## config.mk

```make
export PLATFORM = asap7
export DESIGN_NAME = apb_initiator_module
export DESIGN_NICKNAME = d
export VERILOG_FILES = /design/src/rtl/apb_initiator_module_pkg.sv /design/src/rtl/apb_timeout_counter_module.sv /design/src/rtl/apb_initiator_module.sv
export SDC_FILE = /design/constraint.sdc
export NUM_CORES = 1
export LEC_CHECK = 0
export ABC_AREA = 1
export BUFFER_PORTS_ARGS = -buffer_cell BUFx2_ASAP7_75t_R
export CAP_MARGIN = 0
export CELL_PAD_IN_SITES_DETAIL_PLACEMENT = 0
export CELL_PAD_IN_SITES_GLOBAL_PLACEMENT = 1
export CORE_UTILIZATION = 40
export CORNER = BC
export CTS_CLUSTER_DIAMETER = 30
export DETAILED_ROUTE_END_ITERATION = 8
export PLACE_DENSITY = 0.91
export SETUP_SLACK_MARGIN = 2.0
export SLEW_MARGIN = 20
export SYNTH_ARGS = -nofsm -noshare
export SYNTH_HDL_FRONTEND = slang
export SYNTH_HIERARCHICAL = 1
export SYNTH_MINIMUM_KEEP_SIZE = 0
export SYNTH_SLANG_ARGS = --single-unit
```

## constraint.sdc

```tcl
# times in ps, capacitances in fF
create_clock -name clk_i -period 310 [get_ports clk_i]
set_input_delay 46.5 -clock clk_i [delete_from_list [all_inputs] [get_ports clk_i]]
set_output_delay 46.5 -clock clk_i [all_outputs]
set_load 0.5 [all_outputs]
```

## src/rtl/apb_initiator_module_pkg.sv

```systemverilog
// Shared definitions for the APB initiator: register map offsets, FSM encoding
// and the element-count helper.
package apb_initiator_module_pkg;

  localparam logic [4:0] REG_CONTROL   = 5'h00;
  localparam logic [4:0] REG_OPERAND_A = 5'h04;
  localparam logic [4:0] REG_OPERAND_B = 5'h08;
  localparam logic [4:0] REG_FLAGS     = 5'h0C;
  localparam logic [4:0] REG_SP        = 5'h10;

  typedef enum logic [1:0] {
    ST_IDLE   = 2'd0,
    ST_SETUP  = 2'd1,
    ST_ACCESS = 2'd2,
    ST_RESP   = 2'd3
  } apb_state_e;

  // Number of data elements carried on one bus beat (one strobe bit each).
  function automatic int unsigned max_dim(input int unsigned bus_width,
                                          input int unsigned data_width);
    return bus_width / data_width;
  endfunction

endpackage

```

## src/rtl/apb_timeout_counter_module.sv

```systemverilog
// Counts ACCESS cycles without pready; flags the cycle in which the limit is hit.
// A limit of 0 disables the timeout.
module apb_timeout_counter_module #(
  parameter int unsigned TIMEOUT_CYCLES = 16
) (
  input  logic clk_i,
  input  logic rst_i,
  input  logic clear_i,
  input  logic enable_i,
  output logic expired_c
);

  localparam int unsigned CNT_W = (TIMEOUT_CYCLES == 0) ? 1 : $clog2(TIMEOUT_CYCLES + 1);
  localparam logic [CNT_W-1:0] LAST = (TIMEOUT_CYCLES == 0) ? '0 : CNT_W'(TIMEOUT_CYCLES - 1);

  logic [CNT_W-1:0] count_q;

  always_ff @(posedge clk_i) begin
    if (rst_i || clear_i) begin
      count_q <= '0;
    end else if (enable_i) begin
      count_q <= count_q + CNT_W'(1);
    end
  end

  // Asserted on the TIMEOUT_CYCLES-th stalled cycle so the FSM leaves on that edge.
  assign expired_c = (TIMEOUT_CYCLES != 0) && enable_i && (count_q == LAST);

endmodule

```

## src/rtl/apb_initiator_module.sv

```systemverilog
// Single-outstanding APB initiator: takes one command, runs SETUP/ACCESS with a
// bounded wait, and returns read data or completion on the response port.
module apb_initiator_module
  import apb_initiator_module_pkg::*;
#(
  parameter  int unsigned DATA_WIDTH     = 32,
  parameter  int unsigned BUS_WIDTH      = 64,
  parameter  int unsigned ADDR_WIDTH     = 32,
  parameter  int unsigned TIMEOUT_CYCLES = 16,
  localparam int unsigned MAX_DIM        = max_dim(BUS_WIDTH, DATA_WIDTH)
) (
  input  logic                  clk_i,
  input  logic                  rst_i,
  input  logic                  cmd_valid_i,
  output logic                  cmd_ready_o,
  input  logic                  cmd_write_i,
  input  logic [ADDR_WIDTH-1:0] cmd_addr_i,
  input  logic [BUS_WIDTH-1:0]  cmd_data_i,
  input  logic [MAX_DIM-1:0]    cmd_strb_i,
  output logic                  rsp_valid_o,
  input  logic                  rsp_ready_i,
  output logic [BUS_WIDTH-1:0]  rsp_data_o,
  output logic                  rsp_error_o,
  output logic                  psel_o,
  output logic                  penable_o,
  output logic                  pwrite_o,
  output logic [ADDR_WIDTH-1:0] paddr_o,
  output logic [BUS_WIDTH-1:0]  pwdata_o,
  output logic [MAX_DIM-1:0]    pstrb_o,
  input  logic [BUS_WIDTH-1:0]  prdata_i,
  input  logic                  pready_i,
  input  logic                  pslverr_i
);

  apb_state_e            state_q, state_d;
  logic                  accept;
  logic                  expired;
  logic                  psel_d, penable_d, pwrite_d, rsp_valid_d, rsp_error_d;
  logic [ADDR_WIDTH-1:0] paddr_d;
  logic [BUS_WIDTH-1:0]  pwdata_d, rsp_data_d;
  logic [MAX_DIM-1:0]    pstrb_d;

  assign cmd_ready_o = (state_q == ST_IDLE) && !rst_i;
  assign accept      = cmd_valid_i && cmd_ready_o;

  apb_timeout_counter_module #(
    .TIMEOUT_CYCLES(TIMEOUT_CYCLES)
  ) u_timeout (
    .clk_i    (clk_i),
    .rst_i    (rst_i),
    .clear_i  (state_q != ST_ACCESS),
    .enable_i ((state_q == ST_ACCESS) && !pready_i),
    .expired_c(expired)
  );

  // Next state and next values of every registered output.
  always_comb begin
    state_d     = state_q;
    pwrite_d    = pwrite_o;
    paddr_d     = paddr_o;
    pwdata_d    = pwdata_o;
    pstrb_d     = pstrb_o;
    rsp_data_d  = rsp_data_o;
    rsp_error_d = rsp_error_o;

    unique case (state_q)
      ST_IDLE: begin
        if (accept) begin
          state_d  = ST_SETUP;
          paddr_d  = cmd_addr_i;
          pwrite_d = cmd_write_i;
          pwdata_d = cmd_write_i ? cmd_data_i : '0;
          pstrb_d  = cmd_write_i ? cmd_strb_i : '0;
        end
      end
      ST_SETUP: state_d = ST_ACCESS;
      ST_ACCESS: begin
        if (pready_i) begin
          state_d     = ST_RESP;
          rsp_error_d = pslverr_i;
          rsp_data_d  = (pwrite_o || pslverr_i) ? '0 : prdata_i;
        end else if (expired) begin
          state_d     = ST_RESP;
          rsp_error_d = 1'b1;
          rsp_data_d  = '0;
        end
      end
      ST_RESP: begin
        if (rsp_ready_i) begin
          state_d     = ST_IDLE;
          rsp_data_d  = '0;
          rsp_error_d = 1'b0;
        end
      end
      default: state_d = ST_IDLE;
    endcase

    psel_d      = (state_d == ST_SETUP) || (state_d == ST_ACCESS);
    penable_d   = (state_d == ST_ACCESS);
    rsp_valid_d = (state_d == ST_RESP);
  end

  always_ff @(posedge clk_i) begin
    if (rst_i) begin
      state_q     <= ST_IDLE;
      psel_o      <= 1'b0;
      penable_o   <= 1'b0;
      pwrite_o    <= 1'b0;
      paddr_o     <= '0;
      pwdata_o    <= '0;
      pstrb_o     <= '0;
      rsp_valid_o <= 1'b0;
      rsp_data_o  <= '0;
      rsp_error_o <= 1'b0;
    end else begin
      state_q     <= state_d;
      psel_o      <= psel_d;
      penable_o   <= penable_d;
      pwrite_o    <= pwrite_d;
      paddr_o     <= paddr_d;
      pwdata_o    <= pwdata_d;
      pstrb_o     <= pstrb_d;
      rsp_valid_o <= rsp_valid_d;
      rsp_data_o  <= rsp_data_d;
      rsp_error_o <= rsp_error_d;
    end
  end

endmodule

```

## asap7_excerpts/config.mk

```make
# From asap7/config.mk (excerpt)
# The design's config.mk overrides what is set with ?=.
export DONT_USE_CELLS          = *x1p*_ASAP7* *xp*_ASAP7*
export DONT_USE_CELLS          += SDF* ICG*
export IO_PLACER_H             ?= M4
export IO_PLACER_V             ?= M5
export PLACE_DENSITY ?= 0.60
export MIN_ROUTING_LAYER       ?= M2
export MIN_CLK_ROUTING_LAYER   ?= M4
export MAX_ROUTING_LAYER       ?= M7
```

## asap7_excerpts/tech.lef

```lef
# From asap7/lef/asap7_tech_1x_201209.lef (excerpt)
LAYER M2
  TYPE ROUTING ;
  DIRECTION HORIZONTAL ;
  WIDTH 0.018 ;
  PITCH 0.045 0.036 ;
END M2
LAYER M3
  TYPE ROUTING ;
  DIRECTION VERTICAL ;
  PITCH 0.036 ;
  WIDTH 0.018 ;
END M3
LAYER M4
  TYPE ROUTING ;
  DIRECTION HORIZONTAL ;
  PITCH 0.048 ;
  WIDTH 0.024 ;
END M4
LAYER M5
  TYPE ROUTING ;
  DIRECTION VERTICAL ;
  PITCH 0.048 ;
  WIDTH 0.024 ;
END M5
LAYER M6
  TYPE ROUTING ;
  DIRECTION HORIZONTAL ;
  PITCH 0.064 ;
  WIDTH 0.032 ;
END M6
LAYER M7
  TYPE ROUTING ;
  DIRECTION VERTICAL ;
  PITCH 0.064 ;
  WIDTH 0.032 ;
  TYPE ROUTING ;
  DIRECTION VERTICAL ;
END M7
# From asap7/lef/asap7sc7p5t_28_R_1x_220121a.lef (excerpt)
SITE asap7sc7p5t
  CLASS CORE ;
  SIZE 0.054 BY 0.270 ;
END asap7sc7p5t
```

## asap7_excerpts/setRC.tcl

```tcl
# From asap7/setRC.tcl (excerpt)
# kohm/um and fF/um, for estimates until the routed wires are extracted.
set_layer_rc -layer M2 -resistance 4.62311E-02 -capacitance 1.84542E-01
set_layer_rc -layer M3 -resistance 3.63251E-02 -capacitance 1.53955E-01
set_layer_rc -layer M4 -resistance 2.03083E-02 -capacitance 1.89434E-01
set_layer_rc -layer M5 -resistance 1.93005E-02 -capacitance 1.71593E-01
set_layer_rc -layer M6 -resistance 1.18619E-02 -capacitance 1.76146E-01
set_layer_rc -layer M7 -resistance 1.25311E-02 -capacitance 1.47030E-01
set_wire_rc -signal -resistance 3.23151E-02 -capacitance 1.73323E-01
set_wire_rc -clock -resistance 5.13971E-02 -capacitance 1.44549E-01
```

## asap7_excerpts/cells.lib

```liberty
/* Excerpt of the cell library that the flow read, with its values unchanged. It holds, for a
   selection of cell families, the type with the most total area after synthesis of run 1. Some
   cells of the worst setup path after synthesis of run 1 are included. Delay tables are given for
   some arcs of that path, cut to the rows and columns near its slews and loads. Units and nominal
   conditions, the same in each file, are given once. Other cells, attributes and tables are
   omitted. */
/* asap7/lib/NLDM/asap7sc7p5t_INVBUF_RVT_FF_nldm_220122.lib.gz */
library (asap7sc7p5t_INVBUF_RVT_FF_nldm_211120) {
  delay_model : table_lookup;
  capacitive_load_unit (1,ff);
  leakage_power_unit : "1pW";
  time_unit : "1ps";
  voltage_unit : "1V";
  input_threshold_pct_fall : 50;
  input_threshold_pct_rise : 50;
  nom_temperature : 0;
  nom_voltage : 0.77;
  output_threshold_pct_fall : 50;
  output_threshold_pct_rise : 50;
  slew_lower_threshold_pct_fall : 10;
  slew_lower_threshold_pct_rise : 10;
  slew_upper_threshold_pct_fall : 90;
  slew_upper_threshold_pct_rise : 90;
  operating_conditions (PVT_0P77V_0C) {
    process : 1;
    temperature : 0;
    voltage : 0.77;
  }
  lu_table_template (delay_template_7x7_x1) {
    variable_1 : input_net_transition;
    variable_2 : total_output_net_capacitance;
  }
  cell (BUFx3_ASAP7_75t_R) {
    area : 0.08748;
    pin (Y) {
      direction : output;
      function : "A";
      timing () {
        related_pin : "A";
        timing_sense : positive_unate;
        timing_type : combinational;
        cell_rise (delay_template_7x7_x1) {
          index_1 ("10, 20");
          index_2 ("5.76, 11.52");
          values ( \
            "17.6644, 22.9715", \
            "20.3944, 25.6585" \
          );
        }
      }
    }
    pin (A) {
      direction : input;
      capacitance : 0.693513;
      rise_capacitance : 0.693366;
      fall_capacitance : 0.693513;
    }
  }
  cell (INVx4_ASAP7_75t_R) {
    area : 0.08748;
    pin (Y) {
      direction : output;
      function : "!A";
      timing () {
        related_pin : "A";
        timing_sense : negative_unate;
        timing_type : combinational;
        cell_rise (delay_template_7x7_x1) {
          index_1 ("20, 40, 80");
          index_2 ("2.88, 5.76, 11.52");
          values ( \
            "8.36715, 11.3592, 15.9754", \
            "11.0882, 15.041, 21.2557", \
            "14.8616, 20.26, 28.5078" \
          );
        }
      }
    }
    pin (A) {
      direction : input;
      capacitance : 2.5933;
      rise_capacitance : 2.5933;
      fall_capacitance : 2.58961;
    }
  }
}
/* asap7/lib/NLDM/asap7sc7p5t_OA_RVT_FF_nldm_211120.lib.gz */
library (asap7sc7p5t_OA_RVT_FF_nldm_211120) {
  lu_table_template (delay_template_7x7_x1) {
    variable_1 : input_net_transition;
    variable_2 : total_output_net_capacitance;
  }
  cell (OAI21x1_ASAP7_75t_R) {
    area : 0.11664;
    leakage_power () {
      value : 91.5746;
    }
    pin (Y) {
      direction : output;
      function : "(!A1 * !A2) + (!B)";
      timing () {
        related_pin : "A2";
        timing_sense : negative_unate;
        timing_type : combinational;
        cell_fall (delay_template_7x7_x1) {
          index_1 ("20, 40");
          index_2 ("0.72, 1.44");
          values ( \
            "8.36556, 10.1542", \
            "10.1684, 12.3779" \
          );
        }
      }
    }
    pin (A1) {
      direction : input;
      capacitance : 1.23921;
      rise_capacitance : 1.23921;
      fall_capacitance : 1.22492;
    }
    pin (A2) {
      direction : input;
      capacitance : 1.07892;
      rise_capacitance : 1.07761;
      fall_capacitance : 1.07892;
    }
    pin (B) {
      direction : input;
      capacitance : 1.37889;
      rise_capacitance : 1.37827;
      fall_capacitance : 1.37889;
    }
  }
}
/* asap7/lib/NLDM/asap7sc7p5t_SIMPLE_RVT_FF_nldm_211120.lib.gz */
library (asap7sc7p5t_SIMPLE_RVT_FF_nldm_250407) {
  lu_table_template (delay_template_7x7) {
    variable_1 : input_net_transition;
    variable_2 : total_output_net_capacitance;
  }
  cell (NAND2x1_ASAP7_75t_R) {
    area : 0.08748;
    cell_leakage_power : 73.0228;
    leakage_power () {
      value : 73.0228;
    }
    pin (Y) {
      direction : output;
      function : "(!A) + (!B)";
    }
    pin (A) {
      direction : input;
      capacitance : 1.07898;
      rise_capacitance : 1.07898;
      fall_capacitance : 1.04531;
    }
    pin (B) {
      direction : input;
      capacitance : 1.08055;
      rise_capacitance : 1.07894;
      fall_capacitance : 1.08055;
    }
  }
  cell (NAND3x1_ASAP7_75t_R) {
    area : 0.16038;
    pin (Y) {
      direction : output;
      function : "(!A) + (!B) + (!C)";
      timing () {
        related_pin : "A";
        timing_sense : negative_unate;
        timing_type : combinational;
        cell_rise (delay_template_7x7) {
          index_1 ("10, 20, 40, 80");
          index_2 ("1.44, 2.88");
          values ( \
            "10.8343, 14.9172", \
            "13.8669, 18.2093", \
            "18.2424, 23.8799", \
            "24.7138, 32.1917" \
          );
        }
      }
    }
    pin (A) {
      direction : input;
      capacitance : 1.42068;
      rise_capacitance : 1.41627;
      fall_capacitance : 1.42068;
    }
    pin (B) {
      direction : input;
      capacitance : 1.38196;
      rise_capacitance : 1.38196;
      fall_capacitance : 1.33708;
    }
    pin (C) {
      direction : input;
      capacitance : 1.33341;
      rise_capacitance : 1.33341;
      fall_capacitance : 1.28371;
    }
  }
  cell (NOR2x1_ASAP7_75t_R) {
    area : 0.08748;
    pin (Y) {
      direction : output;
      function : "(!A * !B)";
      timing () {
        related_pin : "B";
        timing_sense : negative_unate;
        timing_type : combinational;
        cell_rise (delay_template_7x7) {
          index_1 ("10, 20");
          index_2 ("0.72, 1.44, 2.88");
          values ( \
            "7.35075, 9.4301, 13.2457", \
            "9.11875, 11.9025, 16.3684" \
          );
        }
        cell_fall (delay_template_7x7) {
          index_1 ("10, 20, 40");
          index_2 ("1.44, 2.88, 5.76, 11.52");
          values ( \
            "9.07232, 12.5792, 19.3799, 32.7821", \
            "11.4265, 15.6103, 22.5113, 35.9617", \
            "14.5169, 20.0074, 28.5541, 42.3803" \
          );
        }
      }
    }
    pin (A) {
      direction : input;
      capacitance : 1.08944;
      rise_capacitance : 1.05275;
      fall_capacitance : 1.08944;
    }
    pin (B) {
      direction : input;
      capacitance : 1.10419;
      rise_capacitance : 1.10419;
      fall_capacitance : 1.10223;
    }
  }
  cell (NOR3x1_ASAP7_75t_R) {
    area : 0.16038;
    cell_leakage_power : 48.4867;
    leakage_power () {
      value : 48.4867;
    }
    pin (Y) {
      direction : output;
      function : "(!A * !B * !C)";
    }
    pin (A) {
      direction : input;
      capacitance : 1.43523;
      rise_capacitance : 1.43523;
      fall_capacitance : 1.43052;
    }
    pin (B) {
      direction : input;
      capacitance : 1.39649;
      rise_capacitance : 1.34722;
      fall_capacitance : 1.39649;
    }
    pin (C) {
      direction : input;
      capacitance : 1.3572;
      rise_capacitance : 1.30257;
      fall_capacitance : 1.3572;
    }
  }
}
/* asap7/lib/NLDM/asap7sc7p5t_SEQ_RVT_FF_nldm_220123.lib */
library (asap7sc7p5t_SEQ_RVT_FF_nldm_220123) {
  lu_table_template (delay_template_7x7) {
    variable_1 : input_net_transition;
    variable_2 : total_output_net_capacitance;
  }
  cell (DFFHQNx1_ASAP7_75t_R) {
    area : 0.2916;
    leakage_power () {
      value : 150.698;
    }
    pin (QN) {
      direction : output;
      function : "IQN";
      timing () {
        related_pin : "CLK";
        timing_sense : non_unate;
        timing_type : rising_edge;
        cell_rise (delay_template_7x7) {
          index_1 ("5, 10, 20");
          index_2 ("5.76, 11.52, 23.04");
          values ( \
            "51.6495, 67.6078, 98.0141", \
            "53.2093, 69.1807, 99.5755", \
            "55.7888, 71.7458, 102.15" \
          );
        }
      }
    }
    pin (CLK) {
      direction : input;
      capacitance : 0.52201;
      rise_capacitance : 0.517449;
      fall_capacitance : 0.52201;
    }
    pin (D) {
      direction : input;
      capacitance : 0.62135;
      rise_capacitance : 0.62135;
      fall_capacitance : 0.619256;
    }
    ff (IQN,IQNN) {
      clocked_on : "CLK";
      next_state : "!D";
    }
  }
}
```

* Use of the excerpt's cells after synthesis of run 1
** Instances and area
- DFFHQNx1 :: count 174, total area 50.738 µm²
- NAND2x1 :: count 204, total area 17.846 µm²
- OAI21x1 :: count 98, total area 11.431 µm²
- NOR3x1 :: count 66, total area 10.585 µm²
- NOR2x1 :: count 108, total area 9.448 µm²
- BUFx3 :: count 22, total area 1.925 µm²
- NAND3x1 :: count 3, total area 0.481 µm²
- INVx4 :: count 1, total area 0.087 µm²
- other types (17) :: count 495, total area 38.170 µm²
- total :: count 1171, total area 140.712 µm²

* Worst setup path after synthesis of run 1, arc by arc
OpenSTA, ideal clock, no wires.
** Start of the path
- Path type :: reg-to-reg
- Clock arrival at the launching flip-flop :: 0.0 ps
** Arc by arc
- DFFHQNx1 :: timing arc CLK->QN, transitions rise->rise, slew at the input 0.0 ps, load capacitance 5.82 fF, cell delay 50.3 ps
- INVx2 :: timing arc A->Y, transitions rise->fall, slew at the input 42.3 ps, load capacitance 2.22 fF, cell delay 11.0 ps
- NAND2x2 :: timing arc B->Y, transitions fall->rise, slew at the input 14.0 ps, load capacitance 4.43 fF, cell delay 13.5 ps
- NOR2x1 :: timing arc B->Y, transitions rise->fall, slew at the input 26.1 ps, load capacitance 4.78 fF, cell delay 21.8 ps
- INVx4 :: timing arc A->Y, transitions fall->rise, slew at the input 28.6 ps, load capacitance 3.09 fF, cell delay 9.8 ps
- NOR3x1 :: timing arc A->Y, transitions rise->fall, slew at the input 11.6 ps, load capacitance 3.75 fF, cell delay 16.1 ps
- NAND3x1 :: timing arc A->Y, transitions fall->rise, slew at the input 30.4 ps, load capacitance 1.77 fF, cell delay 17.3 ps
- INVx1 :: timing arc A->Y, transitions rise->fall, slew at the input 23.0 ps, load capacitance 1.10 fF, cell delay 9.2 ps
- NOR2x1 :: timing arc B->Y, transitions fall->rise, slew at the input 11.0 ps, load capacitance 2.04 fF, cell delay 11.3 ps
- NOR2x2 :: timing arc A->Y, transitions rise->fall, slew at the input 16.0 ps, load capacitance 3.42 fF, cell delay 12.6 ps
- NOR2x1 :: timing arc B->Y, transitions fall->rise, slew at the input 15.2 ps, load capacitance 2.36 fF, cell delay 13.4 ps
- BUFx3 :: timing arc A->Y, transitions rise->rise, slew at the input 18.8 ps, load capacitance 5.78 fF, cell delay 20.1 ps
- BUFx3 :: timing arc A->Y, transitions rise->rise, slew at the input 14.9 ps, load capacitance 10.78 fF, cell delay 23.6 ps
- OAI21x1 :: timing arc A2->Y, transitions rise->fall, slew at the input 24.6 ps, load capacitance 1.10 fF, cell delay 9.8 ps
- NOR2x1 :: timing arc B->Y, transitions fall->rise, slew at the input 16.8 ps, load capacitance 0.62 fF, cell delay 8.2 ps
** At the end point
- Data arrival time :: 248.0 ps
- Data required time :: 294.7 ps
- Slack :: 46.7 ps

==> results of run 1 <==
==> flip-flops by register name (all words and copies together), names as in the netlist <==
register	count
rsp_valid_o	1
penable_o	1
psel_o	1
pwdata_o	64
rsp_data_o	64
pstrb_o	2
state_q	2
pwrite_o	1
u_timeout/count_q	5
rsp_error_o	1
paddr_o	32
==> per-stage QoR <==
| step | instances | utilization (%) | setup WS (ps) | total power, W | cell area, um2 |
|---|---|---|---|---|---|
| after floorplan | 1171 | - | 46.7 | 0.00137 | 141 |
| after global placement | 1580 | 47.5 | 36.1 | 0.00151 | 165 |
| after detailed placement | 1580 | 47.5 | 30.5 | 0.00151 | 165 |
| after CTS | 1644 | 49.9 | 34.5 | 0.00236 | 174 |
| after global routing | 1644 | 49.9 | 21.8 | 0.00241 | 174 |
| final | 1644 | 49.9 | 25.9 | 0.00234 | 174 |
==> routing by layer <==
layer	vias to the layer above	routed length [um]	global-route usage (%)
M7	-	0	0
M6	0	0	0
M5	0	126	2.54
M4	158	476	6.34
M3	620	1370	16.0
M2	5386	1260	20.0
M1	4271	-	-
==> logic make-up (layout without fill, tap and decap cells) <==
logic type | count (synthesis) | count (layout) | synth area share [%]
AOI/OAI and AO/OA | 172 | 172 | 14.3
DFF | 174 | 174 | 36.1
buffers and inverters | 274 | 609 | 10.9
and+or+nand+nor | 551 | 551 | 38.7
==> power by group <==
group	leakage (nW)	switching (W)	internal (W)
clock	5.69	0.000349	0.000502
combinational	73.1	0.000291	0.000244
sequential	28.6	0.0000284	0.000930
==> worst register-to-register path: cells and delay by family, from the launching register on <==
kind          cells  stage delay, ps
flops             1              58
simple gates      9             178
buf+inv           3              44
==> cells in the mapped netlist (all sizes together) <==
master	n	area share [%]
OA21	1	0.073
NOR2	110	6.9
AND3	2	0.12
AO31	1	0.17
AOI21	70	5.8
OAI21	98	8.1
NAND3	3	0.34
NOR3	66	7.5
NAND2	207	13
INV	178	5.6
OR2	1	0.062
BUF	96	5.4
DFFHQN	174	36
AO21	2	0.12
AND2	96	6.0
OR4	66	4.8
==> repair_timing <==
item                                   CTS  global route
hold buffers                            33             0
endpoints found under the hold margin   34             0
resized for setup                        0             0
==> worst min path at each step <==
stage	start	slack (ps)	depth (start not counted)	endpoint
global placement	rsp_data_o[0]	48	2	rsp_data_o[0]
global route	cmd_data_i[13]	0.09	4	pwdata_o[13]
floorplan	rsp_data_o[14]	47	2	rsp_data_o[14]
finish	cmd_data_i[13]	4	4	pwdata_o[13]
detailed placement	paddr_o[11]	48	2	paddr_o[11]
CTS	cmd_data_i[61]	1	4	pwdata_o[61]
==> area by class of cell <==
class	instances	share of cell area [%]
multi-input combinational	723	43.0
inverter	178	4.53
clock buffer	24	3.04
tap	138	2.31
sequential	174	29.2
clock inverter	7	0.411
timing repair buffer	400	17.5
==> summary.md, run 1 <==
| Metric | Value |
|---|---|
| Outcome | `finished clean` |
| Share of cells above drive strength 1 | `about 36%` |
| Seq/Total Area, Yosys | `between 30% and 40%` |
| Max FO, Critical Path | `45` |
| I/O Buffers | `336` |
| ANT nets after route | `0` |
| R2R Path End | `rsp_data_o[51]` |
| # diodes | `0` |
| CTS tree | `built` |
| Global-route wire length before repair | `5.08 mm` |
| Initial core utilization | `about two fifths` |
| Final Cycle Share | `between 90% and 100%` |
| H-tree depth | `4` |
| Peak supply drop | `0.00573 V` |
| Die width | `approximately 21 um` |
| Critical path buffers and inverters | `3` |
| CTS buffer count | `17` |
| R2R Path Start | `state_q[0]` |
| CP Data Required Time | `371 ps` |
| CP Class | `reg2reg` |
| Distinct cell type count after synthesis | `25` |
| Die H | `20.8 um` |
| Setup violators final | `0` |
| Worst slew margin | `~40%` |
| First-pass DRT Iterations | `4` |
| Layout Skew | `3.69 ps` |
| Pwr dens | `13500 nW/um2` |
| Worst hold slack | `4.19 ps` |
| Area grow syn2layout | `23.6%` |
| Fin nets | `~1700` |
| Initial DRC Count | `140` |
| Flop2flop setup slack | `26 ps` |
| Synth Register Bits | `174` |
| Most used cell along the critical path | `NOR2x1` |
| Post-Syn Nets | `1340` |
| Row count | `69` |
| Clock latency on the worst-skew pair | `64 ps` |
| R2R cell count | `12` |
| WP data arrival | `345 ps` |
| Via count | `10400` |
| Final hold vios | `0` |
| Unrepaired setup endpoints after global routing | `no` |
| GR Util All Layers | `under 10%` |
| WP depth | `12` |
| Max Cap Violations | `0` |
| Critical Path End Type | `flip-flop` |
| Reg clk slew, reported paths | `between 10 and 15 ps` |
| Slowest CP cell | `DFFHQNx1` |
| Ys Warns | `33` |
| CP Cell Sequence | `NAND2x2 > NOR2x1 > INVx4 > NOR3x1 > NAND3x1 > INVx1 > NOR2x1 > NOR2x2 > NOR2x2 > BUFx6f > AND2x2 > NOR2x1` |
| Vias in the first global route | `10300` |
| Hold WC Path Type | `in2reg` |
| Static Leak | `107 nW` |
| Startpoint types | `flip-flop` |
| Worst setup path end | `rsp_data_o[51]` |
| Post-Syn Area | `141 um2` |
| Max-slew violation count | `0` |
| Clk buf depth | `2` |
| Grt ovf | `0` |
| Fill cells | `1757` |
| Largest net degree at the start of global routing | `89` |
| Core Region | `348 um2` |
| Die ar. | `431 um2` |
| Worst Setup SP | `state_q[0]` |
| Routed WL per cell | `around 2.0 um` |
| Slowest stage delay, CP | `around 58 ps` |
| I/O pin total | `337` |
| Multi-input gate area | `74.8 um2` |
| Fin crit period | `284 ps` |
| Post-Route WL | `3.23 mm` |
| Register area | `50.8 um2` |
| Post-DP HPWL | `around 2.4 mm` |
| Most frequent cells in the layout | `BUFx2, NAND2x1, INVx1, DFFHQNx1, NOR2x1` |
| Top delay family on crit path | `simple AND/OR/NAND/NOR gates` |
| Setup TNS | `0 ps` |
| RD Place Congestion | `between 0.5 and 0.6` |
| Residual DRC | `0` |
| Post-CTS Setup Inserts | `0` |
| TritonCTS sink count | `174` |
| Mapped Cells | `approximately 1200` |
| Clock Tree Root | `BUFx4` |
| Max Freq | `3520 MHz` |
| Syn avg cell area | `approximately 0.12 um2` |
| Via density | `6.35` |
| Worst Tran Pin Value | `189 ps` |
| Leading cell type in the layout, fill and taps excluded | `BUFx2` |
No activity file was read; power rests on OpenSTA's default activity.
==> run 2, diff against run 1 <==
--- a/config.mk
+++ b/config.mk
@@ -14,6 +14,7 @@
 export CORNER = BC
 export CTS_CLUSTER_DIAMETER = 30
 export DETAILED_ROUTE_END_ITERATION = 8
+export MAX_ROUTING_LAYER = M5
 export PLACE_DENSITY = 0.91
 export SETUP_SLACK_MARGIN = 2.0
 export SLEW_MARGIN = 20
==> run 2 against run 1 <==
Fmax rose by 7.6%. Final cell count rose by 0.12%. Largest cell class unchanged. Via count barely moved. Die area did not move.
==> summary.md, run 2 (synthesis results as in run 1) <==
| Metric | Value |
|---|---|
| Cell Area, Placed | `165 um2 (-0.12%)` |
| CP Class | `reg2reg` |
| Residual DRC | `0 (unchanged)` |
| Fin nets | `1664 (+0.060%)` |
| Static Leak | `107 nW (about the same)` |
| Max Cap Violations | `0 (unchanged)` |
| Post-route cell area | `174 um2 (about the same)` |
| Fin crit period | `264 ps (-20.2 ps)` |
| Outcome | `finished clean` |
| Fin cells | `1646 (+0.12%)` |
| Post-CTS Setup Inserts | `0 (unchanged)` |
| Clock Tree Root | `BUFx4` |
| Max-slew violation count | `0 (unchanged)` |
| Net Sw Frac | `28.2% (-0.28 points)` |
| Initial core utilization | `40.4% (unchanged)` |
| Max FO, Critical Path | `41 (-8.9%)` |
| Clock latency on the worst-skew pair | `63 ps (about the same)` |
| Pwr dens | `13600 nW/um2 (+1.0%)` |
| Hold_sp | `cmd_data_i[61]` |
| Hold WC Path Type | `in2reg` |
| Max Freq | `3790 MHz (+7.6%)` |
| Part of the power in the clock network | `37.0% (+0.7 points)` |
| RD Place Congestion | `0.622 (+7.3%)` |
| Core Region | `348 um2 (unchanged)` |
| Vias in the first global route | `10200 (-1.1%)` |
| R2R Path End | `rsp_data_o[40]` |
| Startpoint types | `flip-flop` |
| R2R cell count | `13 (+1)` |
| Worst Tran Pin Value | `169 ps (-19.7 ps)` |
| # diodes | `0 (unchanged)` |
| WP data arrival | `318 ps (-27 ps)` |
| Hold Path End | `pwdata_o[61]` |
| Initial DRC Count | `150 (+7.1%)` |
| Post-Route WL | `3.22 mm (-0.12%)` |
| Most frequent cells in the layout | `BUFx2, NAND2x1, INVx1, DFFHQNx1, NOR2x1` |
| Placed instance count | `1581 (+0.063%)` |
| Comb power frac | `22.6% (-0.2 points)` |
| I/O pin total | `337 (unchanged)` |
| Peak supply drop | `0.00581 V (+1.4%)` |
| Hold path depth | `4 (unchanged)` |
| Internal power | `0.00170 W (+1.4%)` |
| Layout Skew | `4.02 ps (+0.334 ps)` |
| Worst slew margin | `47.1% (+6.2 points)` |
| Largest regs | `pwdata_o: 64 flops, rsp_data_o: 64 flops, paddr_o: 32 flops` |
| First-pass DRT Iterations | `4 (unchanged)` |
| Setup violators final | `0 (unchanged)` |
| H-tree depth | `4 (unchanged)` |
| Unrepaired setup endpoints after global routing | `no` |
| Clk buf depth | `2 (unchanged)` |
| Routed WL per cell | `1.96 um (-0.25%)` |
| CTS buffer count | `17 (unchanged)` |
| Area grow syn2layout | `23.6% (about the same)` |
| Share of cells above drive strength 1 | `36.1% (+0.085 points)` |
| Final hold vios | `0 (unchanged)` |
| Flop pwr share | `40.4% (-0.5 points)` |
| CP Data Required Time | `364 ps (-7 ps)` |
| Power Total | `0.00237 W (+1.1%)` |
| Via count | `10400 (-0.096%)` |
| Final Cycle Share | `85.2% (-6.5 points)` |
| Setup TNS | `0 ps (unchanged)` |
| Die width | `20.8 um (unchanged)` |
| Grt ovf | `0 (unchanged)` |
| Die H | `20.8 um (unchanged)` |
| GR Util All Layers | `11.8% (+2.7 points)` |
| Resize count post-CTS | `0 (unchanged)` |
| Reg clk slew, reported paths | `15 ps (about the same)` |
| Net Sw Power | `0.000669 W (about the same)` |
| Flop2flop setup slack | `46 ps (+20 ps)` |
| Die ar. | `431 um2 (unchanged)` |
| Row count | `69 (unchanged)` |
| ANT nets after route | `0 (unchanged)` |
| Largest net degree at the start of global routing | `77 (-13%)` |
| Global-route wire length before repair | `5.09 mm (about the same)` |
| Via density | `6.33 (-0.22%)` |
| Post-DP HPWL | `2.40 mm (-0.17%)` |
| Critical Path End Type | `flip-flop` |
| I/O Buffers | `336 (unchanged)` |
| Leading cell type in the layout, fill and taps excluded | `BUFx2` |
| TritonCTS sink count | `174 (unchanged)` |
| CTS tree | `built` |
| R2R Path Start | `state_q[1]` |
==> run 2: cell types whose count changed in the layout (fill, tap and decap cells not counted), sizes merged <==
| cell | previous run | this run |
|---|---|---|
| BUF | 424 | 426 |
==> run 2: what timing repair did <==
action / in CTS / in global routing
hold endpoints to repair: 35 / 0
setup endpoints to repair: 0 / 0
hold buffers: 33 / 0
==> run 2: layout make-up <==
type                            count  area [um2]
Timing Repair Buffer              401        30.2
Inverter                          178        7.87
Clock inverter                      7       0.671
Tap cell                          138        4.02
Fill cell                        1762         174
Sequential cell                   174        50.8
Clock buffer                       25        5.57
Multi-Input combinational cell    723        74.8
==> run 2: metal layers <==
| metal | part of all wire, % | vias to the layer above | wire (um) | GRT usage, % |
|---|---|---|---|---|
| M7 | 0 | - | 0 | - |
| M6 | 0 | 0 | 0 | - |
| M5 | 4.3 | 0 | 138 | 2.92 |
| M4 | 14 | 172 | 460 | 5.51 |
| M3 | 43 | 646 | 1380 | 15.9 |
| M2 | 39 | 5333 | 1250 | 20.4 |
| M1 | - | 4274 | - | - |
==> run 2: through the flow <==
step	setup slack [ps]	util, %	hold slack (ps)
6_report	46.0	50.0	4.27
4_1_cts	48.7	50.0	1.20
3_3_place_gp	47.4	47.5	47.7
2_1_floorplan	46.7	-	46.8
3_5_place_dp	43.7	47.5	47.6
5_1_grt	34.9	50.0	0.577
==> run 2: worst max-delay path: stages, from the launching register on <==
cell,delay (ps)
DFFHQNx1,41
INVx2,10
NAND2x2,11
NOR2x1,21
INVx4,9
NOR3x1,18
NAND3x1,13
INVx1,10
NOR2x1,11
NOR2x2,14
NOR2x2,13
BUFx6f,22
AND2x2,31
NOR2x1,8
==> run 2: how the worst max path moves through the flow <==
stage / start / endpoint / slack (ps) / depth (start not counted)
2_1_floorplan: state_q[1] / rsp_data_o[10] / 47 / 14
3_3_place_gp: pready_i / rsp_data_o[11] / 47 / 12
3_5_place_dp: pready_i / rsp_data_o[12] / 44 / 12
4_1_cts: pwrite_o / pwrite_o / 49 / 3
5_1_grt: state_q[1] / rsp_data_o[23] / 35 / 13
6_report: state_q[1] / rsp_data_o[40] / 46 / 13
==> run 2: power by group through the flow <==
stage          sequential (W)  clock [W]  combinational [W]
2_1_floorplan        0.000981          0           0.000390
3_3_place_gp         0.000985          0           0.000523
3_5_place_dp         0.000985          0           0.000525
4_1_cts              0.000958   0.000887           0.000537
5_1_grt              0.000959   0.000908           0.000561
6_report             0.000957   0.000875           0.000535
==> run 3, diff against run 2 <==
--- a/config.mk
+++ b/config.mk
@@ -5,17 +5,16 @@
 export SDC_FILE = /design/constraint.sdc
 export NUM_CORES = 1
 export LEC_CHECK = 0
-export ABC_AREA = 1
 export BUFFER_PORTS_ARGS = -buffer_cell BUFx2_ASAP7_75t_R
-export CAP_MARGIN = 0
+export CAP_MARGIN = 20
 export CELL_PAD_IN_SITES_DETAIL_PLACEMENT = 0
 export CELL_PAD_IN_SITES_GLOBAL_PLACEMENT = 1
-export CORE_UTILIZATION = 40
+export CORE_UTILIZATION = 37
 export CORNER = BC
 export CTS_CLUSTER_DIAMETER = 30
 export DETAILED_ROUTE_END_ITERATION = 8
 export MAX_ROUTING_LAYER = M5
-export PLACE_DENSITY = 0.91
+export PLACE_DENSITY = 0.9
 export SETUP_SLACK_MARGIN = 2.0
 export SLEW_MARGIN = 20
 export SYNTH_ARGS = -nofsm -noshare
==> run 3 against run 2 <==
Non-clock buffer count shrank 2. Synthesized cell count shrank 21%. First-iteration DRC count grew 29%. Core utilization shrank 0.74 points. Area after synthesis shrank 22%. Flip-flop and latch count is the same. Hold slack lost 0.68 ps. Count of clock-buffer cells in the layout shrank 1. Clock power shrank 4.1%. Critical path type unchanged. Critical endpoint is now rsp_data_o[59].
==> summary.md, run 3 <==
| Metric | Value |
|---|---|
| Outcome | `finished clean` |
| CP Class | `reg2reg` |
| Die width | `19.2 um (-7.4%)` |
| CP Cell Sequence | `INVx1 > AND3x1 > INVx2 > OR5x1 > OR2x2 > INVx1 > NOR2x1 > AOI211x1 > BUFx24 > AND3x1 > AO21x2` |
| M2 usage | `19.1% (-1.3 points)` |
| Post-Route WL | `2.75 mm (-15%)` |
| TritonCTS sink count | `174 (unchanged)` |
| Global-route wire length before repair | `4.22 mm (-17%)` |
| Worst slew margin | `59.1% (+12 points)` |
| Row count | `63 (-8.7%)` |
| Hold WC Path Type | `in2reg` |
| Syn avg cell area | `0.119 um2 (-0.74%)` |
| I/O Buffers | `336 (unchanged)` |
| Synth area leader | `DFFHQNx1` |
| Share of cells above drive strength 1 | `39.8% (+3.7 points)` |
| CTS tree | `built` |
| Largest net degree at the start of global routing | `75 (-2.6%)` |
| WP data arrival | `351 ps (+33 ps)` |
| Clock Tree Root | `BUFx4` |
| Slowest CP cell | `DFFHQNx1` |
| Main combinational cell family by area after synthesis | `simple AND/OR/NAND/NOR gates` |
| Vias in the first global route | `8425 (-17%)` |
| Most frequent cells in the layout | `BUFx2, INVx1, DFFHQNx1, AND3x1, NOR2x1` |
| Max Cap Violations | `0 (unchanged)` |
| Placed instance count | `1332 (-16%)` |
| CTS buffer count | `17 (unchanged)` |
| GR Util All Layers | `11.6% (-0.17 points)` |
| Max-slew violation count | `0 (unchanged)` |
| Synth Register Bits | `174 (unchanged)` |
| Die ar. | `369 um2 (-14%)` |
| Die H | `19.2 um (-7.4%)` |
| Clock latency on the worst-skew pair | `63 ps (about the same)` |
| Layout Skew | `4.46 ps (+0.440 ps)` |
| Setup violators final | `0 (unchanged)` |
| Compound-Gate Fraction of Synth Area | `14.9% (+0.61 points)` |
| Fin cells | `1408 (-14%)` |
| Fin crit period | `297 ps (+32.6 ps)` |
| XOR/XNOR share of the synthesized area | `0.159% (+0.16 points)` |
| # diodes | `0 (unchanged)` |
| Largest cells by area after synthesis | `DFFHQNx1, AND3x1, NOR2x1` |
| Initial core utilization | `37.6% (-2.9 points)` |
| Most instantiated cells after synthesis | `INVx1, DFFHQNx1, AND3x1` |
| Final hold vios | `0 (unchanged)` |
| Routed WL per cell | `1.95 um (-0.25%)` |
| Initial DRC Count | `193 (+29%)` |
| ANT nets after route | `0 (unchanged)` |
| Post-route cell area | `144 um2 (-17%)` |
| Clk buf depth | `2 (unchanged)` |
| Static Leak | `93.2 nW (-13%)` |
| Peak supply drop | `0.00576 V (-0.75%)` |
| CP Data Required Time | `364 ps (about the same)` |
| Area grow syn2layout | `31.0%` |
| Critical Path End Type | `flip-flop` |
| Post-Syn Nets | `1089 (-19%)` |
| First-pass DRT Iterations | `4 (unchanged)` |
| Slowest stage delay, CP | `38 ps (-3 ps)` |
| Max Freq | `3370 MHz (-11%)` |
| Seq/Total Area, Yosys | `46.2% (+10 points)` |
| Reg clk slew, reported paths | `16 ps (about the same)` |
| M3 GRT Util | `15.7% (-0.23 points)` |
| Pwr dens | `14300 nW/um2 (+5.1%)` |
| Fin nets | `1438 (-14%)` |
| Top delay family on crit path | `simple AND/OR/NAND/NOR gates` |
| M4 Resource Use GR | `4.69% (-0.82 points)` |
| Async SR Flop Fraction | `0% (unchanged)` |
| RD Place Congestion | `0.621 (-0.16%)` |
| Leading cell type in the layout, fill and taps excluded | `BUFx2` |
| Via count | `8815 (-15%)` |
| Worst Tran Pin Value | `131 ps (-38.6 ps)` |
| Unrepaired setup endpoints after global routing | `no` |
| Core Region | `292 um2 (-16%)` |
| Max FO, Critical Path | `64 (+56%)` |
| Grt ovf | `0 (unchanged)` |
| Mapped Cells | `920 (-21%)` |
| Adder-Cell Fraction of Synth Area | `0% (unchanged)` |
| GRT Max-Usage Layer | `M2` |
| Critical path buffers and inverters | `4 (unchanged)` |
| Via density | `6.26 (-1.2%)` |
| Top-count cell post-synth | `INVx1` |
| I/O pin total | `337 (unchanged)` |
| Ys flop type | `DFFHQNx1` |
| Final Cycle Share | `95.7% (+11 points)` |
| Post-DP HPWL | `1.98 mm (-17%)` |
| Residual DRC | `0 (unchanged)` |
| Largest regs | `pwdata_o: 64 flops, rsp_data_o: 64 flops, paddr_o: 32 flops` |
| Post-Syn Area | `110 um2 (-22%)` |
| Startpoint types | `flip-flop` |
| Ys Warns | `33 (unchanged)` |
| Simple-gate share of the synthesized area | `26.1% (-13 points)` |
| Post-CTS Setup Inserts | `0 (unchanged)` |
| Setup TNS | `0 ps (unchanged)` |
| H-tree depth | `4 (unchanged)` |
| Synth top area share | `46.2% (+10 points)` |
| Distinct cell type count after synthesis | `26 (+4.0%)` |
| Cell Area, Placed | `134 um2 (-19%)` |
==> run 3: changes by cell type after synthesis, moves of 26 or more <==
cell,delta
AND3x1,+167
BUFx2,-28
OR4x1,-66
AO21x1,+103
NAND2x1,-198
NOR2x1,+26
OAI21x1,-97
AOI21x1,-70
AO21x2,+60
AND2x2,-92
NOR3x1,-66
==> run 3: metal layers <==
metal	up-vias	wire, um
M1	3581	-
M2	4363	994
M3	655	1160
M4	216	358
M5	0	237
M6	0	0
M7	-	0
==> run 3: kinds of logic after synthesis <==
kind of cell,Yosys count
simple gates,324
buf+inv,247
xor+xnor,1
compound gates,174
flops,174
==> run 3: path summary, 6_finish.rpt <==
path	from	end	cells after the start	slack [ps]
hold / removal	cmd_data_i[38]	pwdata_o[38]	3	4
setup reg to reg	state_q[1]	rsp_data_o[59]	11	13
setup / recovery	state_q[1]	rsp_data_o[59]	11	13
hold reg to reg	u_timeout/count_q[3]	u_timeout/count_q[3]	2	45
==> run 3: timing repair <==
action	4_1_cts	5_1_grt
gates resized for setup	0	0
hold endpoints to repair	34	9
hold buffers	34	9
==> run 3: layout make-up <==
cell class | count | area (um2)
fillers | 1507 | 148
flip-flops and latches | 174 | 50.7
multi-input cells | 499 | 45.2
repair buffers | 399 | 30.3
inverters | 178 | 7.81
clock buffers | 24 | 5.22
well taps | 126 | 3.67
clock inverters | 8 | 0.744
==> run 3: worst reg2reg max path, stage by stage (launching register included) <==
cell and delay, ps:
DFFHQNx1 38, INVx1 17, AND3x1 26, INVx2 11, OR5x1 36, OR2x2 21, INVx1 9, NOR2x1 12
AOI211x1 19, BUFx24 26, AND3x1 62, AO21x2 13
==> run 3: where the power goes <==
group	total, W	internal, W	switching (W)
logic	0.000290	0.000147	0.000143
clock network	0.000839	0.000491	0.000347
registers	0.000929	0.000907	0.0000218
total	0.00206	0.00155	0.000512
==> run 3: metrics by stage <==
step	setup WS (ps)	hold slack [ps]	util, %	power [W]
after floorplan	25.0	43.3	-	0.00113
after global placement	16.0	45.0	46.0	0.00123
after detailed placement	14.1	44.6	46.0	0.00123
after CTS	35.7	0.0468	48.9	0.00207
after global routing	13.7	0.00442	49.2	0.00211
final	13.4	3.59	49.2	0.00206
